File: config.mk
export PLATFORM = asap7
export DESIGN_NAME = adder_accum_ctrl
export DESIGN_NICKNAME = d
export VERILOG_FILES = /design/src/rtl/adder_accum_ctrl.sv
export SDC_FILE = /design/constraint.sdc
export NUM_CORES = 1
export LEC_CHECK = 0
export ABC_AREA = 1
export CAP_MARGIN = 10
export CELL_PAD_IN_SITES_DETAIL_PLACEMENT = 1
export CELL_PAD_IN_SITES_GLOBAL_PLACEMENT = 1
export CORE_MARGIN = 1
export CORE_UTILIZATION = 45
export CORNER = BC
export DETAILED_ROUTE_END_ITERATION = 12
export DONT_BUFFER_PORTS = 1
export PLACE_DENSITY = 0.82
export SLEW_MARGIN = 20
export SYNTH_ARGS = -nofsm -noshare
export SYNTH_HDL_FRONTEND = slang
export SYNTH_HIERARCHICAL = 1
export SYNTH_MINIMUM_KEEP_SIZE = 0
export SYNTH_SLANG_ARGS = --single-unit
File: constraint.sdc
# times in ps, capacitances in fF
create_clock -name clock -period 250 [get_ports clock]
set_clock_uncertainty 20 [all_clocks]
set_input_delay 50 -clock clock [delete_from_list [all_inputs] [get_ports clock]]
set_output_delay 50 -clock clock [all_outputs]
set_load 1 [all_outputs]
File: src/rtl/adder_accum_ctrl.sv
// adder_accum_ctrl: sequences a job of `len` signed 8-bit operands through a
// single adder8 instance. It returns the accumulated sum and a sticky signed
// overflow flag over a valid/ready result stream.

// adder8: 8-bit signed adder with a signed-overflow indication.
module adder8 (
  input  logic signed [7:0] a,
  input  logic signed [7:0] b,
  output logic signed [7:0] sum,
  output logic              ovf
);

  // Overflow when both operands share a sign and the result sign differs.
  always_comb begin
    sum = a + b;
    ovf = (a[7] == b[7]) && (sum[7] != a[7]);
  end

endmodule

module adder_accum_ctrl #(
  parameter int COUNT_W  = 4,
  parameter int SATURATE = 0
) (
  input  logic               clock,
  input  logic               reset,
  input  logic               start,
  input  logic [COUNT_W-1:0] len,
  input  logic               in_valid,
  input  logic [7:0]         in_data,
  output logic               in_ready,
  output logic               out_valid,
  output logic [7:0]         out_sum,
  output logic               out_ovf,
  input  logic               out_ready,
  output logic               busy
);

  localparam logic [1:0] ST_IDLE  = 2'd0;
  localparam logic [1:0] ST_ACCUM = 2'd1;
  localparam logic [1:0] ST_DONE  = 2'd2;

  logic [1:0]         state_q, state_d;
  logic signed [7:0]  acc_q, acc_d;
  logic               ovf_q, ovf_d;
  logic [COUNT_W-1:0] cnt_q, cnt_d;

  logic signed [7:0]  operand;
  logic signed [7:0]  raw_sum;
  logic               add_ovf;

  assign operand = $signed(in_data);

  adder8 u_adder8 (
    .a   (acc_q),
    .b   (operand),
    .sum (raw_sum),
    .ovf (add_ovf)
  );

  // Choose between the wrapped adder result and the clamped rail on overflow.
  // The rail follows the operand sign. On overflow the accumulator and the
  // operand have the same sign, so either could select it.
  function automatic logic signed [7:0] sat_result(
    input logic signed [7:0] raw,
    input logic              ovf_now,
    input logic              neg_operand
  );
    if ((SATURATE != 0) && ovf_now) begin
      return neg_operand ? 8'sh80 : 8'sh7F;
    end
    return raw;
  endfunction

  // Next-state and datapath update; every register holds unless its state acts.
  always_comb begin
    state_d = state_q;
    acc_d   = acc_q;
    ovf_d   = ovf_q;
    cnt_d   = cnt_q;
    case (state_q)
      ST_IDLE: begin
        if (start) begin
          cnt_d   = len;
          acc_d   = '0;
          ovf_d   = 1'b0;
          state_d = (len == '0) ? ST_DONE : ST_ACCUM;
        end
      end
      ST_ACCUM: begin
        // in_ready is high throughout ACCUM, so in_valid alone marks a handshake.
        if (in_valid) begin
          acc_d = sat_result(raw_sum, add_ovf, operand[7]);
          ovf_d = ovf_q | add_ovf;
          cnt_d = cnt_q - COUNT_W'(1);
          if (cnt_q == COUNT_W'(1)) begin
            state_d = ST_DONE;
          end
        end
      end
      ST_DONE: begin
        if (out_ready) begin
          state_d = ST_IDLE;
        end
      end
      default: state_d = ST_IDLE;
    endcase
  end

  // State registers; asynchronous reset discards any job in flight.
  always_ff @(posedge clock or posedge reset) begin
    if (reset) begin
      state_q <= ST_IDLE;
      acc_q   <= '0;
      ovf_q   <= 1'b0;
      cnt_q   <= '0;
    end else begin
      state_q <= state_d;
      acc_q   <= acc_d;
      ovf_q   <= ovf_d;
      cnt_q   <= cnt_d;
    end
  end

  // Outputs come straight from registers or from a state decode, never from inputs.
  assign in_ready  = (state_q == ST_ACCUM);
  assign out_valid = (state_q == ST_DONE);
  assign busy      = (state_q != ST_IDLE);
  assign out_sum   = acc_q;
  assign out_ovf   = ovf_q;

endmodule

Word-level counts from Yosys, hierarchy flattened
Cells that the tools add are included.
{"block": "totals", "ff_bits": 15, "in_bits": 17, "output_inout_bits": 12, "wordCells": 38}
{"block": "op_classes", "addsub": 2, "n_eq_ne": 9, "muxes": 15, "n_bitwise": 1, "reduce_logical": 7}
{"operator": "2-to-1 mux 8 bit", "n": 2}
{"operator": "one-hot mux 8 bit (2 select lines)", "n": 1}
{"operator": "2-to-1 mux 2 bit", "n": 5}
{"operator": "adder 8 bit", "n": 1}
{"operator": "2-to-1 mux 4 bit", "n": 2}
{"operator": "one-hot mux 4 bit (2 select lines)", "n": 1}
{"operator": "one-hot mux 2 bit (3 select lines)", "n": 1}
{"operator": "== test 4 x 1 -> 1 bit, second input constant", "n": 1}
{"operator": "zero test 4 bit", "n": 1}
{"operator": "!= test 2 x 1 -> 1 bit, second input constant", "n": 2}
{"operator": "!= test 2 bit, second input constant", "n": 2}
{"operator": "AND reduction 4 bit", "n": 1}
{"operator": "nonzero test 2 bit", "n": 2}
{"operator": "subtractor 4 x 1 -> 4 bit, second input constant", "n": 1}
{"operator": "AND reduction 3 bit", "n": 1}
{"operator": "== test 2 x 1 -> 1 bit, second input constant", "n": 1}
{"operator": "== test 2 bit, second input constant", "n": 1}
{"operator": "zero test 2 bit", "n": 1}
{"operator": "2-to-1 mux 1 bit", "n": 2}
{"operator": "one-hot mux 1 bit (2 select lines)", "n": 1}
{"operator": "== test 1 bit", "n": 1}
{"operator": "logical AND 1 bit", "n": 1}
{"operator": "!= test 1 bit", "n": 1}
{"operator": "bitwise OR 1 bit", "n": 1}

Logic depth before layout (Yosys ltp)
Gate-level depths: netlist (run 1).
{"block": "depth", "word_depth": 6, "mapped_depth": 10, "mapped_depth_nobuf": 10}

By module
Netlist (run 1), hierarchy kept.
{"mod": "adder_accum_ctrl", "n_inst": 1, "cells_each": 102, "area_each_um2": 13.938, "seq_area_each_um2": 5.686}
{"mod": "adder8", "n_inst": 1, "cells_each": 74, "area_each_um2": 8.150, "seq_area_each_um2": 0.000}

Worst setup path before layout (run 1)
Ideal clock, no wire load.
{"block": "synth_path", "path_type": "register to register", "startpoint": "register acc_q[0], in the netlist out_sum[0]", "endpoint": "register acc_q[4], in the netlist out_sum[4]", "setup_time_ps": 14.7, "arrival_time_ps": 178.9, "required_time_ps": 215.3, "slack_ps": 36.4, "stages_incl_launch_ff": 9, "n_path_buf": 0, "synth_period_minus_slack_ps": 213.6, "path_cell_list": "DFFASRHQNx1 INVx1 NAND2x1 INVx1 FAx1 NOR2x2 NOR2x1 XOR2x2 AO22x2"}
{"block": "synth_between", "elab_chain_cells": 3}
{"element": "start, declared", "line": "44", "rtl": "logic signed [7:0] acc_q, acc_d;"}
{"element": "start signal, assigned", "line": "114", "rtl": "acc_q <= '0;"}
{"element": "start signal, assigned", "line": "119", "rtl": "acc_q <= acc_d;"}
{"element": "adder 8 bit", "line": "15", "rtl": "sum = a + b;"}
{"element": "named net raw_sum[4]", "line": "49", "rtl": "logic signed [7:0] raw_sum;"}
{"element": "2-to-1 mux 8 bit", "line": "92", "rtl": "if (in_valid) begin"}
{"element": "one-hot mux 8 bit (2 select lines)", "line": "81", "rtl": "case (state_q)"}
The timed path passes the listed nets, and every way through them passes these cells. The select of a mux whose other input is x is not followed.
A chain may end at the register's enable or synchronous reset.

Worst setup path in the final report (run 1)
Same ends and word-level chain as after synthesis.

==> out/qor.yml, run 1 <==
yosysSeqAreaShare_pct: 25.74
r2r-start: "out_sum[0]"
portBuffers: 0
start_util_pct: 46.98
hold_viol: 0
maxCapViolCount: 0
root_buffer: "BUFx2"
hp-class: "in -> async"
grt_start_max_net_pins: 16
first_global_vias: 1489
synth.cell_area_um2: 22.09
ys_warn_count: 33
hold_buffers: 0
period_share_pct: 90.44
synth_top_area_share_pct: 25.74
areaGrowthSynthToFinish_pct: 9.503
ys_ff_latch: 15
nNetsFinal: 212
criticalPathCategory: "reg -> reg"
finalSetupViolCount: 0
die-area_um2: 81.11
tightest_slew_ps: 95.82
cts-resized-gates: 0
wire_per_inst_um: 1.613
outcome: "finished, final reports clean"
dr_wl_m4_um: 32
boundaryPins: 29
synthCells: 176
finalMaxSlewViolations: 0
die_h_um: 9.006
cp-start-kind: "flop"
drive_gt1_share_pct: 22.80
routed_wl_um: 392
cts-htree-levels: 1
fin_setup_tns_ps: 0
viasPerCell: 5.901
fin_crit_ps: 226.1
wl_m2_um: 138
synthTopCellsByCount: "33 x INVx1, 28 x NOR2x1, 18 x NAND2x1, 15 x DFFASRHQNx1, 13 x AOI21x1"
netlist-cell-type-count: 24
slew_headroom_pct: 70.06
grt_pass1_wl_um: 646
cts_tree: "done"
track_usage_pct: 6.373
drc: 0
cts.clk_slew.worst_paths_ps: 20
gr-total-overflow: 0
r2r_cells: 8
dpl.hpwl_um: 333.4
peakVddDrop_uv: 4582
ys_top_cells_by_area: "DFFASRHQNx1 26%, NOR2x1 11%, NAND2x1 7.1%"
worstSkewPairLatency_ps: 32
die_w_um: 9.006
max_freq_mhz: 4423
total_power_mw: 0.8317
numCtsBuffers: 3
cellLeakagePower_nw: 12.52
coreArea_um2: 47.02
place_congestion: 0.5016
cts_buffer_depth: 2
first_pass_iters: 2
reg2reg_slack_ps: 24
rr_endpoint: "out_sum[4]"
syn_area_per_cell_um2: 0.1255
synth_area_leader_cell: "DFFASRHQNx1"
rsz0062_at_grt: "no"
cts_setup_buffers: 0
crit_fanout: 4
routed.top_layer: "M5"
async_flop_share_pct: 100.0
cellPowerDensity_nw_per_um2: 34380
wl_m3_um: 193
crit_required_ps: 250
num_vias: 1434
drt_iter0_drc: 6
diodes: 0
worstPathArrival_ps: 226
yosysMostFrequentCell: "INVx1"
rows: 25
crit_path_end_kind: "flop"
final_antenna_net_count: 0
synth_flop_cell: "DFFASRHQNx1"
clock-sinks: 15
[worst max-delay path by stage]
| stage | start | endpoint | slack [ps] |
|---|---|---|---|
| after floorplan | out_sum[0] | out_sum[4] | 36 |
| after global placement | out_sum[0] | out_sum[4] | 30 |
| after detailed placement | out_sum[0] | out_sum[4] | 26 |
| after CTS | out_sum[0] | out_sum[4] | 22 |
| after global routing | out_sum[0] | out_sum[4] | 16 |
| final | out_sum[0] | out_sum[4] | 24 |
[stage by stage]
stage | cells | instance area, um2 | util (%) | hold slack, ps | setup slack [ps]
global route | 243 | 24.19 | 51.44 | 5.984 | 16.28
CTS | 243 | 24.19 | 51.44 | 5.236 | 22.50
detailed placement | 239 | 23.90 | 50.82 | 20.24 | 26.22
finish | 243 | 24.19 | 51.44 | 3.964 | 23.89
global placement | 239 | 23.90 | 50.82 | 19.62 | 30.11
floorplan | 190 | 22.70 | - | 18.25 | 36.37
[state kept, by name, indices dropped and copies added, names as in the netlist]
name,flops
out_sum,8
cnt_q,4
state_q,2
out_ovf,1
[layout make-up]
type | count | area (um2)
Fill cell | 358 | 22.83
Tie cell | 15 | 0.6561
Tap cell | 50 | 1.458
Timing Repair Buffer | 2 | 0.1750
Clock buffer | 4 | 0.2916
Inverter | 34 | 1.589
Multi-Input combinational cell | 123 | 14.33
Sequential cell | 15 | 5.686
[routing by layer]
| metal | vias to the layer above | global-route usage, % |
|---|---|---|
| M3 | 64 | 13.28 |
| M5 | 0 | 3.162 |
| M1 | 562 | - |
| M6 | 0 | 0 |
| M4 | 22 | 1.979 |
| M2 | 786 | 12.64 |
| M7 | - | 0 |
[layout by cell type (no fill, tap or decap), types with 2 or more instances in the layout]
cell type	n
AND2x2	3
AO21x1	6
AO22x2	8
AOI21x1	13
BUFx2	4
BUFx3	2
DFFASRHQNx1	15
INVx1	33
NAND2x1	18
NAND2x2	6
NAND3x1	4
NOR2x1	28
NOR2x2	6
NOR3x1	2
OAI21x1	10
TIEHIx1	15
XNOR2x2	5
XOR2x2	8
[critical path, stage by stage, from the launching register on]
cell and delay, ps:
DFFASRHQNx1 42, INVx1 16, NAND2x1 17, INVx1 11, FAx1 37, NOR2x2 20
NOR2x1 11, XOR2x2 24, AO22x2 16
[cells by family (layout without fill, tap and decap cells)]
family / Yosys count / count (layout) / synth area share, %
AND/OR/NAND/NOR: 68 / 68 / 32.15
AO/OA/AOI/OAI: 40 / 40 / 21.58
buffers and inverters: 37 / 40 / 9.175
XOR/XNOR: 14 / 14 / 10.23
flip-flops: 15 / 15 / 25.74
adder cells (fa/ha/maj): 1 / 1 / 0.9241
other: 1 / 15 / 0.1980
[where the power goes]
| group | total, mW | internal, mW | switching, mW |
|---|---|---|---|
| Combinational | 0.589 | 0.249 | 0.339 |
| Sequential | 0.192 | 0.144 | 0.0472 |
| Clock | 0.0513 | 0.0214 | 0.0299 |
Power figures use the tool's default switching activity.
==> inputs of run 2 (changes only) <==
--- a/config.mk
+++ b/config.mk
@@ -5,7 +5,6 @@
 export SDC_FILE = /design/constraint.sdc
 export NUM_CORES = 1
 export LEC_CHECK = 0
-export ABC_AREA = 1
 export CAP_MARGIN = 10
 export CELL_PAD_IN_SITES_DETAIL_PLACEMENT = 1
 export CELL_PAD_IN_SITES_GLOBAL_PLACEMENT = 1
@@ -14,7 +13,7 @@
 export CORNER = BC
 export DETAILED_ROUTE_END_ITERATION = 12
 export DONT_BUFFER_PORTS = 1
-export PLACE_DENSITY = 0.82
+export PLACE_DENSITY = 0.81
 export SLEW_MARGIN = 20
 export SYNTH_ARGS = -nofsm -noshare
 export SYNTH_HDL_FRONTEND = slang
==> out/qor.yml, run 2 <==
outcome: "finished, final reports clean"
crit_path_end_kind: "flop"
cellLeakagePower_nw: 10.93
postLayoutCellArea_um2: 20.06
worstSkewPairLatency_ps: 33
synthTopCellsByCount: "20 x INVx1, 15 x DFFASRHQNx1, 8 x AND2x2"
cts-htree-levels: 1
peakVddDrop_uv: 7966
gr-total-overflow: 0
synthCells: 124
netlist-cell-type-count: 38
first_global_vias: 1233
ys_top_cells_by_area: "DFFASRHQNx1 33%, XNOR2x2 5.5%, INVx1 5.0%"
start_util_pct: 47.85
drive_gt1_share_pct: 47.26
n_fill_cell: 260
grt_start_max_net_pins: 16
hp-class: "in -> reg"
die_h_um: 8.235
final_antenna_net_count: 0
fin_setup_tns_ps: 0
cp-start-kind: "flop"
root_buffer: "BUFx2"
timing.critical_path.to: "out_ovf"
drc: 0
finalSetupViolCount: 0
dp_cells: 183
portBuffers: 0
die_w_um: 8.235
cellPowerDensity_nw_per_um2: 36430
async_flop_share_pct: 100.0
finalMaxSlewViolations: 0
nNetsFinal: 165
clock-sinks: 15
max_freq_mhz: 4161
cts_buffer_depth: 2
synth_area_leader_cell: "DFFASRHQNx1"
track_usage_pct: 6.444
hold_ws_ps: 1.787
cts_tree: "done"
ys_ff_latch: 15
routed_wl_um: 355
viasPerCell: 6.584
worstPathArrival_ps: 241
fin_ws_ps: 9.651
finalNonFillerCells: 190
coreArea_um2: 36.57
place_congestion: 0.4902
maxCapViolCount: 0
dpl.hpwl_um: 273
final_common_cell: "INVx1"
drt_iter0_drc: 23
crit_fanout: 5
boundaryPins: 29
first_pass_iters: 2
cts_setup_buffers: 0
fin_crit_ps: 240.3
place_ws_ps: 13.25
numCtsBuffers: 3
criticalPathCategory: "reg -> reg"
synth_top_area_share_pct: 32.50
num_vias: 1251
rsz0062_at_grt: "no"
hold_viol: 0
wire_per_inst_um: 1.868
syn_area_per_cell_um2: 0.1411
diodes: 0
period_share_pct: 96.14
placed_area_um2: 19.39
yosysSeqAreaShare_pct: 32.50
rows: 22
die-area_um2: 67.82
r2r-start: "out_sum[1]"
ys_warn_count: 33
setup.worst_path.start: "out_sum[1]"
rr_endpoint: "out_ovf"
slew_headroom_pct: 69.79
final_cell_mix: "20 x INVx1, 15 x DFFASRHQNx1, 15 x TIEHIx1"
tightest_slew_ps: 96.68
grt_pass1_wl_um: 554
largest_register_ffs: 8
synth_flop_cell: "DFFASRHQNx1"
r2r_cells: 8
crit_required_ps: 251
cts.clk_slew.worst_paths_ps: 21
synth.cell_area_um2: 17.50
areaGrowthSynthToFinish_pct: 14.67
reg2reg_slack_ps: 10
yosysMostFrequentCell: "INVx1"
==> run 2: changes by cell type after synthesis, sizes merged, moves of 8 or more <==
cell and delta:
NAND2 -22, AOI21 -11, AO32 +8, NOR2 -33
AO22 -8, OAI21 -10, INV -12
==> run 2: cell families after synthesis <==
| group | Yosys count | synth area share (%) |
|---|---|---|
| AOI/OAI and AO/OA | 33 | 24.25 |
| xor gates and xnor gates | 13 | 12.17 |
| adders and majority gates | 5 | 4.167 |
| buffers and inverters | 26 | 8.167 |
| DFF | 15 | 32.50 |
| other | 1 | 0.2500 |
| and+or+nand+nor | 31 | 18.50 |
==> run 2: layout make-up <==
cell class | instances | area (um2) | share of cell area [%]
Clock buffer | 4 | 0.4520 | 2.253
Tap cell | 44 | 1.283 | 6.395
Tie cell | 15 | 0.6561 | 3.270
Multi-Input combinational cell | 82 | 10.34 | 51.53
Timing Repair Buffer | 8 | 0.6561 | 3.270
Inverter | 22 | 0.9914 | 4.942
Sequential cell | 15 | 5.686 | 28.34
==> run 2: how the worst min path moves through the flow <==
stage,endpoint,cells after the start,start,slack (ps)
floorplan,cnt_q[2],1,cnt_q[2],24
global placement,cnt_q[2],1,cnt_q[2],26
detailed placement,cnt_q[2],1,cnt_q[2],27
CTS,out_sum[7],1,in_valid,0.9
global route,out_sum[3],1,in_valid,0.2
finish,out_sum[2],1,in_valid,2
==> run 2: what timing repair did <==
action                    CTS  global route
hold buffers                1             2
hold endpoints to repair    2             2
resized for setup           0             0
==> run 2: critical path, cell delays in order (launching register included) <==
cell and delay (ps):
DFFASRHQNx1 41, INVx1 21, AO211x2 27, AND5x2 29, OA31x2 25, AND3x1 18
AO21x2 12, AND3x1 17, OA22x2 17
==> run 2: routing by layer <==
layer  vias to the layer above  routed length [um]  track usage (%)
M1                         457                   -                -
M2                         706                 125            12.90
M3                          70                 179            13.55
M4                          18                  28            2.150
M5                           0                  21            2.835
M6                           0                   0                0
M7                           -                   0                0
==> run 2: power breakdown <==
part	total [mW]	switching, mW	internal (mW)
sequential	0.194	0.0446	0.149
clock	0.0753	0.0321	0.0432
combinational	0.462	0.206	0.256
total	0.731	0.283	0.448
==> run 2: through the flow <==
step	total power, mW	util, %
2_1_floorplan	0.6224	-
3_3_place_gp	0.6488	53.03
3_5_place_dp	0.6583	53.03
4_1_cts	0.7336	54.47
5_1_grt	0.7573	54.86
6_report	0.7309	54.86
==> inputs of run 3 (changes only) <==
--- a/config.mk
+++ b/config.mk
@@ -13,7 +13,7 @@
 export CORNER = BC
 export DETAILED_ROUTE_END_ITERATION = 12
 export DONT_BUFFER_PORTS = 1
-export PLACE_DENSITY = 0.81
+export PLACE_DENSITY_LB_ADDON = 0.1
 export SLEW_MARGIN = 20
 export SYNTH_ARGS = -nofsm -noshare
 export SYNTH_HDL_FRONTEND = slang
==> out/qor.yml, run 3 (synthesis results as in run 2) <==
track_usage_pct: 6.597
die_w_um: 8.235
worstPathArrival_ps: 243
crit_required_ps: 250
place_ws_ps: 9.118
final_antenna_net_count: 0
switching_share_pct: 39.83
clock-sinks: 15
maxCapViolCount: 0
n_fill_cell: 252
first_global_vias: 1250
switchingPower_mw: 0.2798
cts_tree: "done"
fin_setup_tns_ps: 0
dp_cells: 182
finalMaxSlewViolations: 0
r2r_cells: 8
num_vias: 1218
nNetsFinal: 162
p_clk_share_pct: 7.4
cts-resized-gates: 0
outcome: "finished, final reports clean"
grt_pass1_wl_um: 560
drive_gt1_share_pct: 46.15
cellLeakagePower_nw: 10.59
hold_buffers: 1
largest_register_ffs: 8
die_h_um: 8.235
rsz0062_at_grt: "no"
fin_ws_ps: 7.678
p_int_mw: 0.4227
cts_buffer_depth: 2
wl_m2_um: 118
viasPerCell: 6.513
finalNonFillerCells: 187
seq_power_share_pct: 27.1
worstSkewPairLatency_ps: 32
total_power_mw: 0.7026
coreArea_um2: 36.57
start_util_pct: 47.85
boundaryPins: 29
max_freq_mhz: 4127
hold_viol: 0
tightest_slew_ps: 95.87
hp-class: "in -> reg"
root_buffer: "BUFx2"
diodes: 0
cp-start-kind: "flop"
final_common_cell: "INVx1"
rows: 22
final-seq-area_um2: 5.686
period_share_pct: 96.93
crit_fanout: 5
fin_crit_ps: 242.3
place_congestion: 0.4856
crit_path_end_kind: "flop"
final_core_util_pct: 53.79
cts_setup_buffers: 0
routed_wl_um: 344
criticalPathCategory: "reg -> reg"
dr_wl_m4_um: 32
portBuffers: 0
multi_input_area_um2: 10.34
drc: 0
first_pass_iters: 2
wl_m3_um: 171
combPwrFrac_pct: 65.5
final_cell_mix: "20 x INVx1, 15 x DFFASRHQNx1, 15 x TIEHIx1"
die-area_um2: 67.82
grt_start_max_net_pins: 16
hold_depth: 1
slew_headroom_pct: 70.04
dpl.hpwl_um: 268.8
wire_per_inst_um: 1.840
numCtsBuffers: 3
cts.clk_slew.worst_paths_ps: 21
cts-htree-levels: 1
peakVddDrop_uv: 6548
finalSetupViolCount: 0
areaGrowthSynthToFinish_pct: 12.42
gr-total-overflow: 0
cellPowerDensity_nw_per_um2: 35720
drt_iter0_drc: 32
-- run 3: cell count changes in the layout (fill, tap and decap cells not counted) --
cell,before,now
BUFx2,6,5
BUFx3,5,4
BUFx12,1,0
-- run 3: per-layer routing --
metal  vias to the layer above  part of all wire, %  global-route usage [%]
M2                         658                   34                   12.97
M1                         450                    -                       -
M3                          84                   50                   13.83
M5                           0                  6.1                   2.771
M6                           0                    0                       0
M4                          26                  9.3                   2.641
M7                           -                    0                       0
-- run 3: critical path, cell delays in order (launching register included) --
cell	delay (ps)
DFFASRHQNx1	41
INVx1	22
AO211x2	27
AND5x2	29
OA31x2	25
AND3x1	18
AO21x2	12
AND3x1	17
OA22x2	16
-- run 3: final cells by class --
class	count	share of cell area [%]
multi-input cells	82	52.56
flip-flops and latches	15	28.91
well taps	44	6.523
inverters	22	5.041
tie cells	15	3.336
repair buffers	5	2.150
clock buffers	4	1.483
-- run 3: worst paths after layout --
path	start	endpoint	slack [ps]
min in group asynchronous	reset	out_sum[0]	4
worst max register to register	out_sum[1]	out_ovf	8
worst max-delay path	out_sum[1]	out_ovf	8
worst min-delay path	in_valid	out_sum[0]	1
worst min register to register	cnt_q[2]	cnt_q[2]	29
max in group asynchronous	reset	state_q[0]	190
-- run 3: metrics by stage --
| step | hold WS, ps | instance area (um2) |
|---|---|---|
| 2_1_floorplan | 24.46 | 18.11 |
| 3_3_place_gp | 26.19 | 19.30 |
| 3_5_place_dp | 27.84 | 19.30 |
| 4_1_cts | 0.6253 | 19.67 |
| 5_1_grt | 0.04814 | 19.67 |
| 6_report | 1.332 | 19.67 |
-- run 3: power groups by stage --
stage,Clock [mW],Sequential (mW),Combinational (mW)
CTS,0.0540,0.190,0.463
detailed placement,0,0.193,0.461
global placement,0,0.191,0.456
finish,0.0518,0.191,0.460
global route,0.0549,0.193,0.482
floorplan,0,0.182,0.441
